`config.mk`:
```
export PLATFORM = ihp-sg13g2
export DESIGN_NAME = simple_dual_ram_ex
export DESIGN_NICKNAME = d
export VERILOG_FILES = /design/src/rtl/simple_dual_ram_ex_pkg.sv /design/src/rtl/simple_dual_ram_ex_core.sv /design/src/rtl/simple_dual_ram_ex.sv
export SDC_FILE = /design/constraint.sdc
export NUM_CORES = 1
export LEC_CHECK = 0
export BUFFER_PORTS_ARGS = -buffer_cell sg13g2_buf_2
export CORE_ASPECT_RATIO = 0.6
export CORE_UTILIZATION = 50
export CTS_CLUSTER_DIAMETER = 30
export DETAILED_ROUTE_END_ITERATION = 10
export PLACE_DENSITY_LB_ADDON = 0.2
export SYNTH_ARGS = -nofsm -noshare
export SYNTH_HDL_FRONTEND = slang
export SYNTH_HIERARCHICAL = 1
export SYNTH_SLANG_ARGS = --single-unit
```
`constraint.sdc`:
```
create_clock -name clk -period 1.8 [get_ports clk]
set_clock_uncertainty 0.15 [all_clocks]
set_input_delay 0.18 -clock clk [delete_from_list [all_inputs] [get_ports clk]]
set_output_delay 0.18 -clock clk [all_outputs]
set_load 0.01 [all_outputs]
```
`src/rtl/simple_dual_ram_ex_pkg.sv`:
```
// Shared types and helpers for simple_dual_ram_ex: FSM state, mask lane count, lane merge.
package simple_dual_ram_ex_pkg;

  localparam int unsigned MAX_W = 256;
  localparam int unsigned MAX_B = 32;

  typedef enum logic {ST_CLEAR, ST_READY} state_t;

  function automatic int unsigned calc_bytes(input int unsigned size);
    return (size + 7) / 8;
  endfunction

  // Lanes with mask bit set take new_w, the rest keep old_w.
  function automatic logic [MAX_W-1:0] lane_merge(input logic [MAX_W-1:0] old_w,
                                                  input logic [MAX_W-1:0] new_w,
                                                  input logic [MAX_B-1:0] mask);
    logic [MAX_W-1:0] res;
    for (int unsigned i = 0; i < MAX_B; i++)
      res[8*i +: 8] = mask[i] ? new_w[8*i +: 8] : old_w[8*i +: 8];
    return res;
  endfunction

endpackage

```
`src/rtl/simple_dual_ram_ex_core.sv`:
```
// Bare storage array: one write port with per-byte lane enables, one registered read port.
module simple_dual_ram_ex_core #(
  parameter int unsigned SIZE  = 8,
  parameter int unsigned DEPTH = 8
) (
  input  logic                       clk,
  input  logic                       rst_n,
  input  logic                       we,
  input  logic [$clog2(DEPTH)-1:0]   waddr,
  input  logic [SIZE-1:0]            wdata,
  input  logic [(SIZE+7)/8-1:0]      wmask,
  input  logic                       re,
  input  logic [$clog2(DEPTH)-1:0]   raddr,
  output logic [SIZE-1:0]            rdata
);

  logic [SIZE-1:0] mem [DEPTH];

  always_ff @(posedge clk) begin
    if (we) begin
      for (int unsigned b = 0; b < SIZE; b++)
        if (wmask[b/8]) mem[waddr][b] <= wdata[b];
    end
  end

  // Read-first: a same-cycle write to raddr is not seen here.
  always_ff @(posedge clk or negedge rst_n) begin
    if (!rst_n)  rdata <= '0;
    else if (re) rdata <= mem[raddr];
  end

endmodule

```
`src/rtl/simple_dual_ram_ex.sv`:
```
// Simple dual-port RAM with byte masks, read-valid and a clear engine that initialises every entry.
// Define SIMPLE_DUAL_RAM_EX_BYPASS_EN for write-first collisions; default is read-first.
module simple_dual_ram_ex
  import simple_dual_ram_ex_pkg::*;
#(
  parameter int unsigned     SIZE       = 8,
  parameter int unsigned     DEPTH      = 8,
  parameter logic [SIZE-1:0] INIT_VALUE = '0
) (
  input  logic                       clk,
  input  logic                       rst_n,
  input  logic                       clear,
  output logic                       busy,
  input  logic [$clog2(DEPTH)-1:0]   waddr,
  input  logic [SIZE-1:0]            write_data,
  input  logic [calc_bytes(SIZE)-1:0] write_mask,
  input  logic                       write_en,
  input  logic [$clog2(DEPTH)-1:0]   raddr,
  input  logic                       read_en,
  output logic [SIZE-1:0]            read_data,
  output logic                       read_valid
);

  localparam int unsigned   AW    = $clog2(DEPTH);
  localparam int unsigned   BYTES = calc_bytes(SIZE);
  localparam logic [AW-1:0] LAST  = AW'(DEPTH - 1);

  state_t          state;
  logic [AW-1:0]   clr_cnt;
  logic            ready;
  logic            wr_ok;
  logic            rd_ok;
  logic            rd_oor_q;
  logic            mem_we;
  logic [AW-1:0]   mem_waddr;
  logic [SIZE-1:0] mem_wdata;
  logic [BYTES-1:0] mem_wmask;
  logic [SIZE-1:0] mem_rdata;

  assign ready = (state == ST_READY);
  assign wr_ok = ready && write_en && (32'(waddr) < DEPTH);
  assign rd_ok = ready && read_en && (32'(raddr) < DEPTH);

  // The clear engine owns the write port for the whole CLEAR state.
  always_comb begin
    mem_we    = wr_ok;
    mem_waddr = waddr;
    mem_wdata = write_data;
    mem_wmask = write_mask;
    if (!ready) begin
      mem_we    = 1'b1;
      mem_waddr = clr_cnt;
      mem_wdata = INIT_VALUE;
      mem_wmask = '1;
    end
  end

  always_ff @(posedge clk or negedge rst_n) begin
    if (!rst_n) begin
      state   <= ST_CLEAR;
      clr_cnt <= '0;
      busy    <= 1'b1;
    end else begin
      case (state)
        ST_CLEAR: begin
          if (clr_cnt == LAST) begin
            state   <= ST_READY;
            busy    <= 1'b0;
            clr_cnt <= '0;
          end else begin
            clr_cnt <= clr_cnt + AW'(1);
          end
        end
        ST_READY: begin
          if (clear) begin
            state   <= ST_CLEAR;
            busy    <= 1'b1;
            clr_cnt <= '0;
          end
        end
        default: begin
          state   <= ST_CLEAR;
          busy    <= 1'b1;
          clr_cnt <= '0;
        end
      endcase
    end
  end

  // Out-of-range flag only changes on an accepted read so read_data holds between reads.
  always_ff @(posedge clk or negedge rst_n) begin
    if (!rst_n) begin
      read_valid <= 1'b0;
      rd_oor_q   <= 1'b0;
    end else begin
      read_valid <= ready && read_en;
      if (ready && read_en) rd_oor_q <= !rd_ok;
    end
  end

  simple_dual_ram_ex_core #(
    .SIZE  (SIZE),
    .DEPTH (DEPTH)
  ) u_core (
    .clk   (clk),
    .rst_n (rst_n),
    .we    (mem_we),
    .waddr (mem_waddr),
    .wdata (mem_wdata),
    .wmask (mem_wmask),
    .re    (rd_ok),
    .raddr (raddr),
    .rdata (mem_rdata)
  );

`ifdef SIMPLE_DUAL_RAM_EX_BYPASS_EN
  logic             byp_q;
  logic [SIZE-1:0]  byp_data_q;
  logic [BYTES-1:0] byp_mask_q;

  // The core returns the old word; the captured write lanes are merged over it one cycle later.
  always_ff @(posedge clk or negedge rst_n) begin
    if (!rst_n) begin
      byp_q      <= 1'b0;
      byp_data_q <= '0;
      byp_mask_q <= '0;
    end else if (ready && read_en) begin
      byp_q      <= rd_ok && wr_ok && (waddr == raddr);
      byp_data_q <= write_data;
      byp_mask_q <= write_mask;
    end
  end

  always_comb begin
    if (rd_oor_q)   read_data = '0;
    else if (byp_q) read_data = SIZE'(lane_merge(MAX_W'(mem_rdata), MAX_W'(byp_data_q),
                                                 MAX_B'(byp_mask_q)));
    else            read_data = mem_rdata;
  end
`else
  assign read_data = rd_oor_q ? '0 : mem_rdata;
`endif

endmodule

```
* Word-level counts from Yosys, hierarchy flattened
Memory sizes are Yosys's and may differ from the RTL's. A register that Yosys moved wholly into a read port is not among the register bits.
Cells that the tools add are included.
** Cells by class
- Add/subtract/negate cells :: 1
- Equality and inequality tests :: 3
- Mux-type cells :: 17
- Bitwise operators :: 1
- Reduce and logical (&&, ||, !) cells :: 5
** Operators by type and width (number)
- 8-bit 2-to-1 mux :: 2
- 1-bit 2-to-1 mux :: 9
- 3-bit 2-to-1 mux :: 3
- 3-bit one-hot mux with 2 select lines :: 1
- 2-bit != test, second input constant :: 2
- 1-bit one-hot mux with 2 select lines :: 2
- 3-bit by 1-bit adder with 3-bit output, second input constant :: 1
- 3-bit == test, second input constant :: 1
- 1-bit logical AND :: 2
- 1-bit zero test :: 2
- 2-bit AND reduction :: 1
- 1-bit inverter :: 1
** Word-level totals
- Register bits :: 7
- RAM bits :: 64
- Memories kept :: 1
** Memories
- u_core.mem :: depth 8, bits a word 8, rd ports 1, clocked after Yosys merged registers in 1, write ports 1, RTL line simple_dual_ram_ex_core.sv:17 : logic [SIZE-1:0] mem [DEPTH];

* Longest topological paths before layout
- Word-level depth :: 4
- Mapped depth :: 7

* Cells and area by module
The synthesis kept the hierarchy.
** Modules (own cells, without submodules)
- simple_dual_ram_ex_core :: instances 1, cells an instance 207, area an instance 5982.1 um^2, seq. area each 3527.2 um^2
- simple_dual_ram_ex :: instances 1, cells an instance 49, area an instance 783.8 um^2, seq. area each 342.9 um^2

* Worst setup path after synthesis
No wires, ideal clock.
- Kind :: reg-to-reg
- Start :: register state, in the netlist ready
- End :: memory u_core.mem[0][0]
- Setup time :: 0.122 ns
- Arrival time :: 1.086 ns
- Path slack :: 0.442 ns
- Stages on the path, launching flop included :: 7
- Path buffers :: 2
- Clock period less this slack :: 1.358 ns
- Cells stage by stage :: dfrbpq_1 buf_8 mux2_1 nand3b_1 buf_4 nor3_2 mux2_1
** RTL lines
- start: declaration :: RTL line simple_dual_ram_ex.sv:28 : state_t state;
- start signal: assignment :: RTL line simple_dual_ram_ex.sv:60 : state <= ST_CLEAR;
- start signal: assignment :: RTL line simple_dual_ram_ex.sv:67 : state <= ST_READY;
- start signal: assignment :: RTL line simple_dual_ram_ex.sv:76 : state <= ST_CLEAR;
- 3-bit 2-to-1 mux :: RTL line simple_dual_ram_ex.sv:50 : if (!ready) begin
- via mem_waddr[0] :: RTL line simple_dual_ram_ex.sv:35 : logic [AW-1:0] mem_waddr;
- end: declaration :: RTL line simple_dual_ram_ex_core.sv:17
The timed path passes the listed nets, and every way through them passes these cells.

* Worst setup path after layout
- Start :: register state, in the netlist ready
- End :: memory u_core.mem[5][0]
** On the way
- Word-level cells in the longest chain between the ends :: 4
** Ends and longest elaborated chain
- 1-bit 2-to-1 mux :: RTL line simple_dual_ram_ex.sv:50
- via mem_wmask :: RTL line simple_dual_ram_ex.sv:37 : logic [BYTES-1:0] mem_wmask;
- 1-bit 2-to-1 mux :: RTL line simple_dual_ram_ex_core.sv:22 : if (wmask[b/8]) mem[waddr][b] <= wdata[b];
- 1-bit 2-to-1 mux :: RTL line simple_dual_ram_ex_core.sv:20 : if (we) begin
- 1-bit 2-to-1 mux (not written as such) :: RTL line simple_dual_ram_ex_core.sv:22
The timed path passes the listed nets, and every way through them passes these cells.

==> impl_metrics.ini <==
[run_status]
outcome = finished, violations left
violations = fanout limit

[setup_path]
cp-end-kind = flop
rrSetupSlack_ns = 0.24
slowest_delay_ns = 0.36
worstPathRequired_ns = 1.82
start_kind = flop
crit_family = simple AND/OR/NAND/NOR gates
worstPathArrival_ns = 1.59
worstSetupPathType = reg -> reg
crit_buf_inv = 1
worstPathMaxFanout = 8
crit_path_top_delay_cell = nor2_2
crit_chain = buf_1 > nand2b_1 > nand3_1 > nor2_2 > mux2_1

[grt]
grt_pass1_vias = 2444
grt.overflow.total = 0
grt_usage_pct = 6.67
antenna_found_initial = 0
grt_first_pass_wirelength_um = 16600
grt_max_degree = 17

[finish]
final_nets = 393
antenna_cells = 0
final_cells = 372
n_fill_cell = 597
fin_util_pct = 63.3
final_layout_size_suffix_gt1_share_pct = 16.1
area_growth_pct = 21.8

[routing]
drt-total-wl_um = 10500
routed-via-count = 2098
first_iter_violations = 71
drc_errors = 0
dr.pass1.iters = 4
drt.antenna.violating_nets = 0
vias_per_cell = 5.64
wl_per_cell_um = 28.3

[die]
rows = 23
die_area_sq_um = 23200
die_x_um = 185
ios = 30
tap_cells = 0
die_h_um = 125
coreArea_sq_um = 13000
start_util_pct = 52.0

[logic_synthesis]
synth_top_area_share_pct = 57.2
syn-instance-count = 256
synth_comb_area_leader = multiplexers
synth-main-ff-cell = dfrbpq_1
ys_ff_latch = 79
synthTopCellsByArea = dfrbpq_1 57%, mux2_1 28%, mux4_1 4.5%
synth.cell_area_sq_um = 6770
ys_seq_area_share_pct = 57.2
synth.yosys.warnings = 4
synth.largest_area_cell = dfrbpq_1
synth_area_per_cell_sq_um = 26.4
yosysUniqueCellTypes = 24
synth_compound_area_share_pct = 0.858
synth-simple-area-share_pct = 5.98
synthMuxAreaShare_pct = 32.9
synth-xor-area-share_pct = 0.429

[sta]
tns_ns = 0
tightest_slew_ns = 0.358
rsz0062_at_grt = false
finalHoldViolations = 0
slew_viol_final = 0
setup-violations-final = 0
timing.fmax_mhz = 639
min_period_over_period_pct = 86.9
min_period_ns = 1.56
max-slew-margin-rel_pct = 85.7
setup_slack_ns = 0.235
drv_fanout = 1

[clock_tree]
cts_tree = built
hold_buffers = 3
cts_resized = 0
clk_pin_slew_ns = 0.03
ctsRootBufferMaster = buf_8
post-cts-setup-buffer-count = 0
htreeDepth = 4
cts.sinks = 79
clk_path_buf_depth = 2
numCtsBuffers = 17
clkLatencyLatePin_ns = 0.29

[power_and_ir_drop]
power.total_mw = 7.06
power.leakage_nw = 360
peakVddDrop_mv = 7.83
p_per_area_nw_per_um2 = 856

[place]
pre_cts_slack_ns = 0.256
place_hpwl_um = 7610
port_buffers = 29
gp_congestion = 0.452
placed_cells = 351

[worst_hold_path]
hold_path_class = in -> reg

[flow_run]
drv_cap = 0
-- synthesized netlist by cell type, types with 2 or more instances --
master	count
dfrbpq_1	79
nor3_2	2
buf_8	2
inv_1	2
nor2b_1	10
mux4_1	8
mux2_1	106
buf_1	2
nand2_1	4
o21ai_1	5
nor2_2	6
buf_4	6
and2_1	10
nand2b_1	4
-- tightest hold or removal path, delay by kind of cell --
family / cells / cell delay [ns]
AND/OR/NAND/NOR: 1 / 0.15
multiplexers: 1 / 0.14
buffers and inverters: 1 / 0.06
-- layout by cell type (no fill, tap or decap) --
master,n
nand2_2,1
nor2_2,6
nor3_2,2
xor2_1,1
buf_2,32
buf_8,1
nand2_1,4
buf_1,11
dlygate4sd3_1,3
and2_1,10
nor2b_1,10
nor2b_2,1
a21o_1,1
inv_1,3
o21ai_1,5
nand2b_2,1
dfrbpq_1,79
buf_16,16
nand3b_1,1
mux2_1,106
nand2b_1,4
xnor2_1,1
mux4_1,8
tiehi,64
nand3_1,1
-- cell type report --
| class | instances | area (sq um) | area share (%) |
|---|---|---|---|
| Multi-Input combinational cell | 163 | 2720 | 33.0 |
| Sequential cell | 79 | 3870 | 47.0 |
| Inverter | 2 | 10.9 | 0.132 |
| Clock inverter | 1 | 5.44 | 0.0661 |
| Timing Repair Buffer | 46 | 419 | 5.09 |
| Clock buffer | 17 | 749 | 9.09 |
| Tie cell | 64 | 464 | 5.64 |
-- state kept, by name, summed over array words and instances (netlist names) --
register      flops
u_core/rdata      8
u_core/mem       64
read_valid        1
ready             1
clr_cnt           3
rd_oor_q          1
busy              1
-- where the power goes --
group / switching (mW) / total [mW] / internal (mW)
Combinational: 0.681 / 1.65 / 0.972
Clock: 0.560 / 1.89 / 1.33
Sequential: 0.222 / 3.51 / 3.29
-- worst paths after layout --
check | start | endpoint | cells past startpoint
worst max register to register | ready$_DFF_PN0_ | u_core/mem[5][0]$_DFFE_PP_ | 5
worst min-delay path | write_data[5] | u_core/mem[4][5]$_DFFE_PP_ | 3
worst min register to register | busy$_DFFE_PN1P_ | busy$_DFFE_PN1P_ | 2
worst max-delay path | ready$_DFF_PN0_ | u_core/mem[5][0]$_DFFE_PP_ | 5
min in group asynchronous | rst_n | busy$_DFFE_PN1P_ | 2
max in group asynchronous | rst_n | u_core/rdata[7]$_DFFE_PN0P_ | 3
-- kinds of logic after synthesis --
logic type | after synthesis
compound gates | 6
xor+xnor | 2
buf+inv | 13
flops | 79
mux | 114
other cells | 1
simple gates | 41
-- layer usage --
metal	vias to the layer above	global-route usage [%]	wire length (um)	share of wire (%)
Metal3	0	12.4	5460	52
Metal2	946	14.4	5080	48
Metal1	1152	-	-	-
Metal5	-	0	0	0
Metal4	0	0	0	0
-- stage by stage --
step,hold WS (ns),instance area (sq um)
2_1_floorplan,0.104,7220
3_3_place_gp,0.141,7440
3_5_place_dp,0.151,7440
4_1_cts,0.0943,8240
5_1_grt,0.114,8240
6_report,0.112,8240
Power figures use the tool's default switching activity.
